==> src/rtl/song_recorder.sv <==
// song_recorder: records debounced key presses into a song note memory.
// Ports: clk, rst (async, active-high), rec_en, note_in, wr_ready ->
// wr_en/wr_addr/wr_data (one write at a time), recording, full, done.
// Address 0 receives the note count; notes go to 1..N.
// Optional macro SONG_RECORDER_REST_EN: silent gaps record one 0 (rest) word.
module song_recorder #(
  parameter int DATA_W          = 10,
  parameter int ADDR_W          = 7,
  parameter int DEBOUNCE_CYCLES = 1000000,
  parameter int REST_CYCLES     = 50000000
) (
  input  logic              clk,
  input  logic              rst,
  input  logic              rec_en,
  input  logic [DATA_W-1:0] note_in,
  input  logic              wr_ready,
  output logic              wr_en,
  output logic [ADDR_W-1:0] wr_addr,
  output logic [DATA_W-1:0] wr_data,
  output logic              recording,
  output logic              full,
  output logic              done
);

  localparam int DBW = $clog2(DEBOUNCE_CYCLES + 1);
`ifdef SONG_RECORDER_REST_EN
  localparam int ZLIM = (REST_CYCLES > DEBOUNCE_CYCLES) ?
                        REST_CYCLES : DEBOUNCE_CYCLES;
`else
  localparam int ZLIM = DEBOUNCE_CYCLES;
`endif
  localparam int ZW = $clog2(ZLIM + 1);

  typedef enum logic [2:0] {
    S_IDLE, S_LISTEN, S_DEB, S_WNOTE, S_WLEN, S_DONE
  } state_t;

  state_t r_state;
  state_t w_state_nx;

  logic              r_rec;
  logic [ADDR_W-1:0] r_count;
  logic [DATA_W-1:0] r_last;
  logic [DATA_W-1:0] r_cand;
  logic [DBW-1:0]    r_deb;
  logic [ZW-1:0]     r_zcnt;
  logic              r_stop;
  logic              r_full;
  logic              r_done;

  logic              w_rise;
  logic              w_fall;
  logic              w_zero;
  logic              w_new;
  logic              w_clr_last;
  logic              w_deb_end;
  logic              w_rest;
  logic [ADDR_W-1:0] w_cnt_nx;
  logic              w_full_nx;

  assign w_rise     = rec_en & ~r_rec;
  assign w_fall     = ~rec_en & r_rec;
  assign w_zero     = (note_in == '0);
  assign w_new      = !w_zero && (note_in != r_last);
  // zero-run counter is the number of prior consecutive silent cycles
  assign w_clr_last = w_zero && (r_zcnt >= ZW'(DEBOUNCE_CYCLES - 1));
  assign w_deb_end  = (r_deb == DBW'(DEBOUNCE_CYCLES - 1));
  assign w_cnt_nx   = r_count + ADDR_W'(1);
  assign w_full_nx  = &w_cnt_nx;

`ifdef SONG_RECORDER_REST_EN
  logic r_rest_wr;

  assign w_rest = w_zero && (r_zcnt >= ZW'(REST_CYCLES - 1)) &&
                  (r_count != '0) && !r_rest_wr;

  always_ff @(posedge clk or posedge rst) begin
    if (rst) begin
      r_rest_wr <= 1'b0;
    end else if ((r_state == S_IDLE || r_state == S_DONE) && w_rise) begin
      r_rest_wr <= 1'b0;
    end else if (r_state == S_WNOTE && wr_ready) begin
      r_rest_wr <= (r_cand == '0);
    end
  end
`else
  logic w_unused_rest;
  assign w_unused_rest = (REST_CYCLES != 0);
  assign w_rest = 1'b0;
`endif

  always_ff @(posedge clk or posedge rst) begin
    if (rst) r_state <= S_IDLE;
    else     r_state <= w_state_nx;
  end

  always_comb begin
    w_state_nx = r_state;
    unique case (r_state)
      S_IDLE:   if (w_rise) w_state_nx = S_LISTEN;
      S_LISTEN: begin
        if (w_fall)      w_state_nx = S_WLEN;
        else if (w_new)  w_state_nx = S_DEB;
        else if (w_rest) w_state_nx = S_WNOTE;
      end
      S_DEB: begin
        if (w_fall)                 w_state_nx = S_WLEN;
        else if (note_in != r_cand) w_state_nx = S_LISTEN;
        else if (w_deb_end)         w_state_nx = S_WNOTE;
      end
      S_WNOTE: begin
        if (wr_ready) begin
          if (w_full_nx || r_stop || w_fall) w_state_nx = S_WLEN;
          else                               w_state_nx = S_LISTEN;
        end
      end
      S_WLEN:   if (wr_ready) w_state_nx = S_DONE;
      S_DONE:   if (w_rise) w_state_nx = S_LISTEN;
      default:  w_state_nx = S_IDLE;
    endcase
  end

  always_ff @(posedge clk or posedge rst) begin
    if (rst) begin
      r_rec   <= 1'b0;
      r_count <= '0;
      r_last  <= '0;
      r_cand  <= '0;
      r_deb   <= '0;
      r_zcnt  <= '0;
      r_stop  <= 1'b0;
      r_full  <= 1'b0;
      r_done  <= 1'b0;
    end else begin
      r_rec <= rec_en;
      if (!w_zero)
        r_zcnt <= '0;
      else if (r_zcnt != ZW'(ZLIM))
        r_zcnt <= r_zcnt + ZW'(1);
      unique case (r_state)
        S_IDLE, S_DONE: begin
          if (w_rise) begin
            r_count <= '0;
            r_last  <= '0;
            r_full  <= 1'b0;
            r_done  <= 1'b0;
            r_stop  <= 1'b0;
          end
        end
        S_LISTEN: begin
          if (w_clr_last) r_last <= '0;
          if (!w_fall) begin
            if (w_new) begin
              r_cand <= note_in;
              r_deb  <= '0;
            end else if (w_rest) begin
              r_cand <= '0;
            end
          end
        end
        S_DEB: if (!w_deb_end) r_deb <= r_deb + DBW'(1);
        S_WNOTE: begin
          if (w_fall) r_stop <= 1'b1;
          if (wr_ready) begin
            r_count <= w_cnt_nx;
            r_last  <= r_cand;
            if (w_full_nx) r_full <= 1'b1;
          end
        end
        S_WLEN: if (wr_ready) r_done <= 1'b1;
        default: ;
      endcase
    end
  end

  always_comb begin
    wr_en     = 1'b0;
    wr_addr   = '0;
    wr_data   = '0;
    recording = 1'b0;
    unique case (r_state)
      S_LISTEN, S_DEB: recording = 1'b1;
      S_WNOTE: begin
        recording = 1'b1;
        wr_en     = 1'b1;
        wr_addr   = w_cnt_nx;
        wr_data   = r_cand;
      end
      S_WLEN: begin
        wr_en   = 1'b1;
        wr_data = DATA_W'(r_count);
      end
      default: ;
    endcase
  end

  assign full = r_full;
  assign done = r_done;

endmodule

==> config.mk <==
export PLATFORM = ihp-sg13g2
export DESIGN_NAME = song_recorder
export DESIGN_NICKNAME = d
export VERILOG_FILES = /design/src/rtl/song_recorder.sv
export SDC_FILE = /design/constraint.sdc
export NUM_CORES = 1
export LEC_CHECK = 0
export BUFFER_PORTS_ARGS = -buffer_cell sg13g2_buf_1
export CORE_AREA = 22 22 172 175
export CTS_CLUSTER_SIZE = 8
export DETAILED_ROUTE_END_ITERATION = 16
export DIE_AREA = 0 0 194 197
export PLACE_DENSITY_LB_ADDON = 0.05
export SLEW_MARGIN = 5
export SYNTH_ARGS = -nofsm -noshare
export SYNTH_HDL_FRONTEND = slang
export SYNTH_SLANG_ARGS = --single-unit
==> constraint.sdc <==
create_clock -name clk -period 1.65 [get_ports clk]
set_clock_uncertainty 0.1 [all_clocks]
set_input_delay 0.0825 -clock clk [delete_from_list [all_inputs] [get_ports clk]]
set_output_delay 0.0825 -clock clk [all_outputs]
set_load 0.02 [all_outputs]
==> Word level (Yosys, flattened, before mapping) <==
Index checks and enable logic that the tools add are counted.
{ "totals": {"ff_bits": 74, "input_bits": 14, "output_inout_bits": 21, "wordCells": 99} }
{ "op_classes": {"addsub": 3, "n_lt_le_gt_ge": 1, "eq_ne": 21, "n_mux": 36, "n_bitwise": 5, "reduce_logical": 23} }
{ "op_table": {"columns": ["cell", "n"], "rows": [
  ["20-bit two-way mux", 5],
  ["20-bit by 1-bit adder with 20-bit output, second input constant", 2],
  ["10-bit two-way mux", 4],
  ["20-bit case mux with 2 select lines", 1],
  ["10-bit case mux with 3 select lines", 1],
  ["3-bit two-way mux", 9],
  ["7-bit two-way mux", 3],
  ["20-bit equality test, second input constant", 1],
  ["20-bit >= comparator, second input constant", 1],
  ["10-bit inequality test", 2],
  ["20-bit inequality test, second input constant", 1],
  ["10-bit case mux with 2 select lines", 1],
  ["2-bit inequality test, second input constant", 8],
  ["3-bit case mux with 5 select lines", 1],
  ["7-bit case mux with 2 select lines", 1],
  ["3-bit AND reduction", 4],
  ["4-bit AND reduction", 3],
  ["10-bit zero test", 1],
  ["7-bit by 1-bit adder with 7-bit output, second input constant", 1],
  ["1-bit two-way mux", 7],
  ["7-bit AND reduction", 1],
  ["3-bit by 2-bit equality test with 1-bit output, second input constant", 2],
  ["3-bit equality test, second input constant", 2],
  ["1-bit case mux with 2 select lines", 3],
  ["other kinds (15)", 24]
]} }

==> Logic depth before layout (Yosys ltp) <==
Gate-level depths: netlist of run 1.
{ "depth": {"word_depth": 7, "mapped_depth": 10} }

==> Worst setup path after synthesis of run 1 <==
Ideal clock, no wire load.
{ "synth_timing": {"path_kind": "reg-to-reg", "startpoint": "register r_zcnt[0]", "endpoint": "register r_zcnt[12]", "arrival_ns": 1.165, "slack_ns": 0.263, "stages_incl_launch_ff": 11, "synth_period_minus_slack_ns": 1.387, "path_cell_list": "dfrbpq_1 -> buf_8 -> and4_1 -> buf_2 -> and4_1 -> buf_2 -> and2_1 -> buf_2 -> nand4_1 -> xor2_1 -> nor2_1"} }
{ "synth_via": {"elab_chain_cells": 3, "elab_cells_between_ends": 5, "cone_classes": "add/sub: 1; eq/ne: 2; mux: 2"} }
{ "synth_rtl": {"columns": ["element", "line", "text"], "rows": [
  ["start, declared", "46", "logic [ZW-1:0] r_zcnt;"],
  ["start signal, assigned", "139", "r_zcnt <= r_zcnt + ZW'(1);"],
  ["20-bit by 1-bit adder with 20-bit output", "139", null],
  ["20-bit two-way mux", "138", "else if (r_zcnt != ZW'(ZLIM))"],
  ["20-bit two-way mux", "136", "if (!w_zero)"]
]} }
Parallel ways exist; a longest one is shown, timed or not. The select of a mux whose other input is x is not followed.
A chain may end at the register's enable or synchronous reset.

==> Worst setup path in the final report of run 1 <==
{ "layout_timing": {"startpoint": "register r_deb[7]", "endpoint": "register r_deb[3]"} }
{ "layout_via": {"elab_chain_cells": 3} }
{ "layout_rtl": {"columns": ["element", "line", "text"], "rows": [
  ["start, declared", "45", "logic [DBW-1:0] r_deb;"],
  ["start signal, assigned", "161", "S_DEB: if (!w_deb_end) r_deb <= r_deb + DBW'(1);"],
  ["20-bit equality test", "67", "assign w_deb_end = (r_deb == DBW'(DEBOUNCE_CYCLES - 1));"],
  ["2-bit inequality test (no line)", null, null],
  ["4-bit AND reduction (no line)", null, null]
]} }
No other way between the ends.

==> run_results.csv, run 1 <==
group,metric,value,unit
clocking,cts_num_sinks,74,
power_and_ir_drop,vdd_ir_drop_max,6141,uV
detailed_routing,drt-initial-drc-count,141,
logic_synthesis,muxShareOfSynthArea,8.235,%
floorplan,rows,40,
sta,setup-tns-final,0,ns
critical_path,worst_setup_path_start_kind,"flop",
global_routing,grt_antenna_before_repair,0,
logic_synthesis,synth_most_common_cell,"dfrbpq_1",
sta,drv_slew,0,
logic_synthesis,synth_nets,478,
logic_synthesis,synth_cells,464,
logic_synthesis,yosysSeqAreaShare,47.01,%
logic_synthesis,synth.distinct_cells,30,
critical_path,rrSetupSlack,0.12,ns
floorplan,die_w,194,um
critical_path,reg2reg_depth,9,
detailed_routing,firstDrtPassIters,4,
logic_synthesis,ys_ff_latch,74,
critical_path,cp_top_family,"simple AND/OR/NAND/NOR gates",
global_routing,gr-total-overflow,0,
critical_path,path_max_fanout,8,
critical_path,max_stage_delay,0.23,ns
logic_synthesis,synthTopCellsByCount,"74 x dfrbpq_1, 59 x nor2_1, 35 x mux2_1",
global_routing,grt_pass1_wl,24.08,mm
critical_path,path_buf_inv,3,
clocking,path_clk_slew,0.03,ns
critical_path,crit_path_end_kind,"flop",
sta,setup_slack,0.1152,ns
sta,min_period_over_period,93.02,%
critical_path,critical_path.startpoint,"r_deb[7]$_DFFE_PP0P_",
finish,final_area,9293,sq um
sta,hold_viol_final,0,
clocking,cts_max_path_buffers,2,
logic_synthesis,synth_top_area_cell,"dfrbpq_1",
detailed_routing,avgRoutedWirePerCell,26.35,um
detailed_routing,wirelength,15.15,mm
worst_hold_path,hold_path_class,"in -> reg",
floorplan,core_area,22640,sq um
sta,maxSlewHeadroom,85.06,%
critical_path,required,1.73,ns
floorplan,nWellTaps,0,
critical_path,endpoint,"r_deb[3]$_DFFE_PP0P_",
critical_path,worstPathArrival,1.61,ns
finish,antennaDiodeCount,0,
logic_synthesis,synth_ff_type,"dfrbpq_1",
logic_synthesis,synthSimpleGateAreaFrac,22.82,%
floorplan,start_util,34.05,%
placed_design,numPortBuffers,34,
floorplan,fp.dieH,197,um
detailed_routing,postRouteAntennaNets,0,
sta,drv_fanout,1,
flow_run,cap_viol_max_count,0,
finish,area_growth,20.52,%
placed_design,dpl_cell_area,8170,sq um
global_routing,grt_usage,5.618,%
placed_design,dp_hpwl,11.72,mm
clocking,clock_latency,0.31,ns
logic_synthesis,syn-mean-instance-area,16.62,sq um
finish,final_util,41.04,%
critical_path,slowest_stage,"nor4_1",
sta,finalSetupViolations,0,
logic_synthesis,ys_warn_count,1,
critical_path,crit_path_cell_trace,"nor4_1 > nand4_1 > o21ai_1 > a221oi_1 > buf_8 > buf_1 > buf_1 > nand2b_1 > o21ai_1",
clocking,root_buffer,"buf_8",
global_routing,grt_start_max_net_pins,17,
sta,max_freq,651.5,MHz
detailed_routing,drc_errors,0,
run_status,failed_checks,"fanout limit",
logic_synthesis,synth-compound-area-share,7.599,%
sta,rsz0062_at_grt,"false",
logic_synthesis,synth_area_leaders,"dfrbpq_1 47%, mux2_1 8.2%, xor2_1 6.0%",
logic_synthesis,syn-cell-area,7711,sq um
sta,tightest_slew,0.3746,ns
finish,final_nets,585,
critical_path,reg2reg_to,"r_deb[3]$_DFFE_PP0P_",
placed_design,place.gp.congestion,0.4531,
critical_path,path_depth,9,
power_and_ir_drop,power.leakage,880.0,nW
power_and_ir_drop,cellPowerDensity,755.6,nW/um^2
logic_synthesis,synth_comb_area_leader,"simple AND/OR/NAND/NOR gates",
sta,min_period,1.535,ns
logic_synthesis,synthXorXnorAreaFrac,8.659,%
floorplan,fp.dieArea,38220,sq um
logic_synthesis,synthDominantCellAreaShare,47.01,%
critical_path,path_class,"reg -> reg",
finish,drive_gt1_share,9.043,%
floorplan,pin_count,35,
clocking,cts_tree,"built",
detailed_routing,route.vias.total,3488,
run_status,outcome,"complete, but fails checks",
placed_design,dp_slack,0.02169,ns
finish,nFillCells,1436,
global_routing,grt_pass1_vias,3783,
clocking,htree_levels,4,
detailed_routing,via_per_inst,6.066,
clocking,cts_buffers,17,
critical_path,r2r_start,"r_deb[7]$_DFFE_PP0P_",
## cells by family (layout without fill, tap and decap cells)
| family | after synthesis | after routing |
|---|---|---|
| AND/OR/NAND/NOR | 194 | 194 |
| XOR/XNOR | 46 | 46 |
| AO/OA/AOI/OAI | 59 | 59 |
| flip-flops | 74 | 74 |
| multiplexers | 35 | 35 |
| buffers and inverters | 56 | 167 |
## where the power goes
group / switching (mW) / total (mW) / internal, mW
clock network: 0.619 / 2.08 / 1.46
logic: 0.955 / 1.83 / 0.877
registers: 0.187 / 3.11 / 2.92
total: 1.76 / 7.02 / 5.26
## worst min-delay path by stage
stage	end	depth (start not counted)	startpoint	slack (ns)
finish	r_cand[9]$_DFFE_PP0P_	3	note_in[9]	0.02
global route	r_cand[9]$_DFFE_PP0P_	3	note_in[9]	0.02
CTS	r_cand[9]$_DFFE_PP0P_	3	note_in[9]	0.02
detailed placement	r_rec$_DFF_PP0_	1	rec_en	0.13
global placement	r_rec$_DFF_PP0_	1	rec_en	0.12
floorplan	r_rec$_DFF_PP0_	0	rec_en	0.01
## cell type report
cell class,instances,area (sq um),area share [%]
Clock buffer,17,749.3,8.063
Clock inverter,6,32.66,0.3514
Inverter,31,170.6,1.835
Multi-Input combinational cell,334,3694,39.75
Sequential cell,74,3629,39.05
Timing Repair Buffer,113,1018,10.95
## layer usage
layer,wire (um),vias to the layer above,track usage [%]
Metal1,-,1857,-
Metal2,8368,1622,13.61
Metal3,6741,9,9.279
Metal4,39,0,0
Metal5,0,-,0
## state kept, by name, indices dropped and copies added, names as in the netlist
register	cells
r_deb	20
r_zcnt	20
r_cand	10
r_last	10
r_count	7
r_state	3
done	1
full	1
r_rec	1
r_stop	1
## worst min-delay path, delay by kind of cell
family / cells / cell delay (ns)
buf+inv: 2 / 0.20
mux: 1 / 0.10
## metrics by stage
stage          instances  hold slack (ns)  power (mW)
3_3_place_gp         532           0.1161       4.859
4_1_cts              568          0.01690       6.993
5_1_grt              575          0.01826       7.375
2_1_floorplan        464          0.01473       4.327
3_5_place_dp         532           0.1266       4.857
6_report             575          0.02230       7.022
## placed cells by master, fill, tap and decap left out, drive strengths merged
cell,instances
a21o,10
nand4,18
and3,4
or3,2
a22oi,2
nand3,23
inv,37
mux2,35
nor3,10
or4,2
a221oi,2
dlygate4sd3,12
nor4,13
xor2,32
a21oi,23
nor2,59
xnor2,14
dfrbpq,74
nor2b,8
nand2,18
o21ai,22
buf,118
nand2b,9
and4,4
and2,23
nand3b,1
## repair_timing
item                                   4_1_cts  5_1_grt
resized for setup                            1       19
setup endpoints to repair                   10       62
gates cloned                                 0        0
endpoints found under the hold margin       13        0
setup buffers                                1        7
pin swaps                                    0        9
hold buffers                                12        0
Note: power is estimated with default switching activity, not from simulation.
==> run 2, diff against run 1 <==
Settings changed: PLACE_DENSITY_LB_ADDON 0.05 to not set.
==> run_results.csv, run 2 (synthesized netlist as in run 1, its figures left out) <==
group,metric,value,unit
run_status,outcome,"complete, but fails checks",
run_status,failed_checks,"fanout limit",
sta,max_freq,637.5,MHz
finish,largest_registers,"r_deb (20), r_zcnt (20)",
sta,rsz0062_at_grt,"false",
clocking,cts_buffers,17,
detailed_routing,wirelength,13.55,mm
power_and_ir_drop,cellPowerDensity,749.7,nW/um^2
critical_path,worst_setup_path_start_kind,"flop",
floorplan,fp.dieH,197,um
global_routing,grt_usage,4.952,%
detailed_routing,avgRoutedWirePerCell,24.41,um
finish,antennaDiodeCount,0,
finish,drive_gt1_share,7.027,%
detailed_routing,via_per_inst,6.281,
detailed_routing,drt-initial-drc-count,137,
placed_design,place.gp.congestion,0.4607,
clocking,path_clk_slew,0.03,ns
finish,area_growth,18.59,%
finish,final_cells,555,
sta,setup-tns-final,0,ns
finish,final_area,9145,sq um
finish,final_common_cell,"dfrbpq_1",
placed_design,place_inst,514,
critical_path,path_class,"reg -> reg",
clocking,cts_max_path_buffers,2,
sta,min_period,1.569,ns
critical_path,required,1.73,ns
power_and_ir_drop,power.leakage,899.0,nW
clocking,cts_tree,"built",
sta,drv_slew,0,
global_routing,grt_antenna_before_repair,0,
sta,tightest_slew,0.2695,ns
global_routing,grt_pass1_wl,21.65,mm
clocking,htree_levels,4,
critical_path,path_buf_inv,1,
global_routing,gr-total-overflow,0,
floorplan,fp.dieArea,38220,sq um
critical_path,path_max_fanout,7,
finish,final_nets,565,
global_routing,grt_start_max_net_pins,17,
worst_hold_path,hold_path_class,"in -> reg",
sta,finalSetupViolations,0,
flow_run,cap_viol_max_count,0,
clocking,clock_latency,0.30,ns
sta,hold_viol_final,0,
critical_path,max_stage_delay,0.24,ns
floorplan,start_util,34.05,%
floorplan,pin_count,35,
floorplan,die_w,194,um
detailed_routing,firstDrtPassIters,4,
finish,nFillCells,1370,
placed_design,dp_hpwl,10.30,mm
critical_path,crit_path_end_kind,"flop",
floorplan,nWellTaps,0,
floorplan,rows,40,
detailed_routing,postRouteAntennaNets,0,
critical_path,cp_top_family,"simple AND/OR/NAND/NOR gates",
sta,drv_fanout,1,
clocking,cts_num_sinks,74,
detailed_routing,drc_errors,0,
clocking,root_buffer,"buf_8",
power_and_ir_drop,vdd_ir_drop_max,11060,uV
placed_design,dpl_cell_area,8031,sq um
placed_design,numPortBuffers,34,
sta,maxSlewHeadroom,89.25,%
critical_path,slowest_stage,"dfrbpq_1",
detailed_routing,route.vias.total,3486,
global_routing,grt_pass1_vias,3528,
finish,mostFrequentLayoutCells,"74 x dfrbpq_1, 71 x buf_1, 57 x nor2_1",
sta,min_period_over_period,95.07,%
floorplan,core_area,22640,sq um
critical_path,worstPathArrival,1.65,ns
critical_path,crit_path_cell_trace,"nor2b_2 > nand3_1 > nor2b_1 > and2_1 > buf_1 > mux2_1",
## run 2: through the flow
| stage | utilization [%] | power (mW) | setup slack (ns) | hold slack, ns |
|---|---|---|---|---|
| 3_5_place_dp | 35.46 | 4.710 | 0.04060 | 0.1075 |
| 3_3_place_gp | 35.46 | 4.688 | 0.1147 | 0.1102 |
| 2_1_floorplan | - | 4.327 | 0.2631 | 0.01473 |
| 4_1_cts | 39.89 | 6.837 | 0.0005698 | 0.1918 |
| 6_report | 40.38 | 6.855 | 0.08129 | 0.1874 |
| 5_1_grt | 40.38 | 7.139 | 0.001945 | 0.1934 |
## run 2: metal layers
metal   wire (um)  global-route usage (%)
Metal2       7145                   12.12
Metal3       6091                   8.081
Metal4        297                       0
Metal5         15                       0
## run 2: report_power, final
part | switching [mW] | internal, mW
logic | 0.891 | 0.773
registers | 0.200 | 2.92
clock network | 0.612 | 1.46
total | 1.70 | 5.15
## run 2: cell type report
type                    count  area [sq um]  area share [%]
clock buffers              17         749.3           8.194
repair buffers             93         858.2           9.385
multi-input cells         334          3709           40.56
flip-flops and latches     74          3625           39.64
inverters                  31         170.6           1.865
clock inverters             6         32.66          0.3571
## run 2: what timing repair did
item | in CTS | in global routing
pin swaps | 0 | 5
hold buffers | 13 | 0
cloned | 0 | 0
resized for setup | 2 | 9
setup buffers | 0 | 5
setup endpoints to repair | 10 | 57
endpoints found under the hold margin | 13 | 0
## run 2: final timing paths
path | startpoint | slack [ns] | end | cells past startpoint
hold / removal | rec_en | 0.19 | r_rec$_DFF_PP0_ | 2
min in group asynchronous | rst | 0.36 | r_deb[6]$_DFFE_PP0P_ | 3
hold reg to reg | full$_DFFE_PP0P_ | 0.20 | full$_DFFE_PP0P_ | 2
setup reg to reg | r_state[0]$_DFFE_PP0P_ | 0.08 | r_cand[1]$_DFFE_PP0P_ | 6
setup / recovery | r_state[0]$_DFFE_PP0P_ | 0.08 | r_cand[1]$_DFFE_PP0P_ | 6
max in group asynchronous | rst | 0.63 | full$_DFFE_PP0P_ | 5
==> run 3, diff against run 2 <==
Settings changed: BUFFER_PORTS_ARGS -buffer_cell sg13g2_buf_1 to -buffer_cell sg13g2_buf_2, SKIP_CTS_REPAIR_TIMING set to 1.
==> run_results.csv, run 3 (synthesized netlist as in run 1, its figures left out) <==
group,metric,value,unit
clocking,root_buffer,"buf_8",
clocking,cts_num_sinks,74,
critical_path,critical_path.startpoint,"note_in[2]",
sta,max_freq,632.5,MHz
floorplan,core_area,22640,sq um
sta,finalSetupViolations,0,
detailed_routing,postRouteAntennaNets,0,
detailed_routing,firstDrtPassIters,4,
run_status,outcome,"complete, but fails checks",
floorplan,pin_count,35,
detailed_routing,wl_metal3,6.130,mm
critical_path,worstPathArrival,1.66,ns
critical_path,worst_setup_path_start_kind,"input pin",
critical_path,reg2reg_to,"r_last[3]$_DFFE_PP0P_",
clocking,htree_levels,4,
sta,hold_viol_final,0,
detailed_routing,via_per_inst,6.318,
placed_design,place_inst,516,
finish,final_common_cell,"dfrbpq_1",
finish,largest_registers,"r_deb (20), r_zcnt (20)",
floorplan,nWellTaps,0,
global_routing,metal3_usage,7.879,%
worst_hold_path,worstHoldStart,"wr_ready",
power_and_ir_drop,vdd_ir_drop_max,14390,uV
global_routing,gr-total-overflow,0,
detailed_routing,metal2Wirelength,7.409,mm
placed_design,dpl_cell_area,8085,sq um
global_routing,grt_pass1_wl,21.57,mm
global_routing,grt_usage,4.916,%
detailed_routing,drt-initial-drc-count,214,
critical_path,rrSetupSlack,0.09,ns
critical_path,max_stage_delay,0.36,ns
critical_path,reg2reg_depth,8,
placed_design,place.gp.congestion,0.4562,
critical_path,cpMostUsedCell,"buf_2",
critical_path,path_class,"in -> reg",
critical_path,crit_path_cell_trace,"dlygate4sd3_1 > buf_2 > xor2_1 > nor4_2 > and3_1 > a221oi_1 > buf_8 > buf_2 > nand4_1 > mux2_1",
detailed_routing,wl_metal4,241,um
global_routing,grt_util_metal2,12.12,%
detailed_routing,avgRoutedWirePerCell,24.95,um
sta,tightest_slew,0.2766,ns
clocking,clock_latency,0.30,ns
clocking,cts_buffers,17,
critical_path,cp_top_family,"buffers and inverters",
detailed_routing,drc_errors,0,
critical_path,slowest_stage,"dlygate4sd3_1",
finish,final_nets,563,
clocking,cts_max_path_buffers,2,
global_routing,busiest_layer,"Metal2",
critical_path,crit_path_end_kind,"flop",
floorplan,fp.dieArea,38220,sq um
sta,min_period_over_period,95.83,%
finish,antennaDiodeCount,0,
placed_design,dp_hpwl,10.48,mm
finish,final_area,9145,sq um
floorplan,start_util,34.05,%
flow_run,cap_viol_max_count,0,
worst_hold_path,hold_path_class,"in -> reg",
sta,maxSlewHeadroom,88.97,%
critical_path,path_buf_inv,4,
floorplan,die_w,194,um
global_routing,grt_pass1_vias,3449,
power_and_ir_drop,power.leakage,894.1,nW
sta,drv_slew,0,
global_routing,use_metal4,0.09298,%
run_status,failed_checks,"fanout limit",
floorplan,rows,40,
detailed_routing,route.vias.total,3494,
critical_path,r2r_start,"r_state[2]$_DFFE_PP0P_",
finish,area_growth,18.59,%
finish,drive_gt1_share,12.84,%
sta,drv_fanout,1,
global_routing,grt_start_max_net_pins,17,
sta,min_period,1.581,ns
finish,final_cells,553,
global_routing,grt_antenna_before_repair,0,
worst_hold_path,timing.hold.worst_path_depth,5,
critical_path,path_max_fanout,8,
clocking,path_clk_slew,0.03,ns
finish,mostFrequentLayoutCells,"72 x dfrbpq_1, 56 x nor2_1, 38 x buf_2, 38 x buf_1, 36 x inv_1",
detailed_routing,wirelength,13.80,mm
sta,hold_slack,0.006213,ns
critical_path,required,1.73,ns
floorplan,fp.dieH,197,um
clocking,cts_tree,"built",
placed_design,numPortBuffers,34,
power_and_ir_drop,cellPowerDensity,755.1,nW/um^2
worst_hold_path,hold_end,"done$_DFFE_PP0P_",
==> run 3: changes by cell type in the layout (fill, tap and decap cells not counted) <==
cell,previous run,this run
nor4_2,4,2
buf_2,5,38
dlygate4sd3_1,13,12
buf_1,71,38
dfrbpq_1,74,72
dfrbpq_2,0,2
nand2b_2,1,0
nand2b_1,8,9
buf_8,4,3
nor2_1,57,56
nor4_1,9,11
nor2_2,2,3
==> run 3: how the worst max path moves through the flow <==
stage / endpoint / slack (ns) / cells past startpoint
detailed placement: r_last[4]$_DFFE_PP0P_ / 0.06 / 8
CTS: wr_data[3] / -0.05 / 7
finish: r_deb[19]$_DFFE_PP0P_ / 0.07 / 10
global placement: r_deb[18]$_DFFE_PP0P_ / 0.08 / 8
global route: r_cand[7]$_DFFE_PP0P_ / -0.01 / 7
floorplan: r_zcnt[12]$_DFFE_PP0P_ / 0.26 / 10
==> run 3: layout make-up <==
class                   count  area [sq um]
fillers                  1406         13500
clock buffers              17         749.3
inverters                  31         170.6
flip-flops and latches     74          3629
repair buffers             91         878.2
multi-input cells         334          3685
clock inverters             6         32.66
==> run 3: power breakdown <==
part	total (mW)	switching [mW]	internal [mW]
logic	1.72	0.927	0.795
clock network	2.06	0.601	1.46
registers	3.12	0.199	2.92
total	6.91	1.73	5.18
==> run 3: metal layers <==
metal / vias up / share of wire [%]
Metal1: 1814 / -
Metal2: 1615 / 54
Metal3: 63 / 44
Metal4: 2 / 1.7
Metal5: - / 0.10
==> run 3: worst reg2reg max path: cells and delay by family, from the launching register on <==
kind            cells  stage delay (ns)
buf+inv             3             0.49
compound gates      3             0.31
flops               1             0.20
mux                 1             0.18
simple gates        1             0.16
==> run 3: per-stage QoR <==
| step | util [%] | power (mW) | TNS, ns | setup slack (ns) |
|---|---|---|---|---|
| floorplan | - | 4.327 | 0 | 0.2631 |
| global placement | 35.71 | 4.729 | 0 | 0.07602 |
| detailed placement | 35.71 | 4.773 | 0 | 0.06266 |
| CTS | 39.16 | 6.854 | -0.2916 | -0.05012 |
| global route | 40.38 | 7.195 | -0.06783 | -0.01478 |
| finish | 40.38 | 6.905 | 0 | 0.06886 |
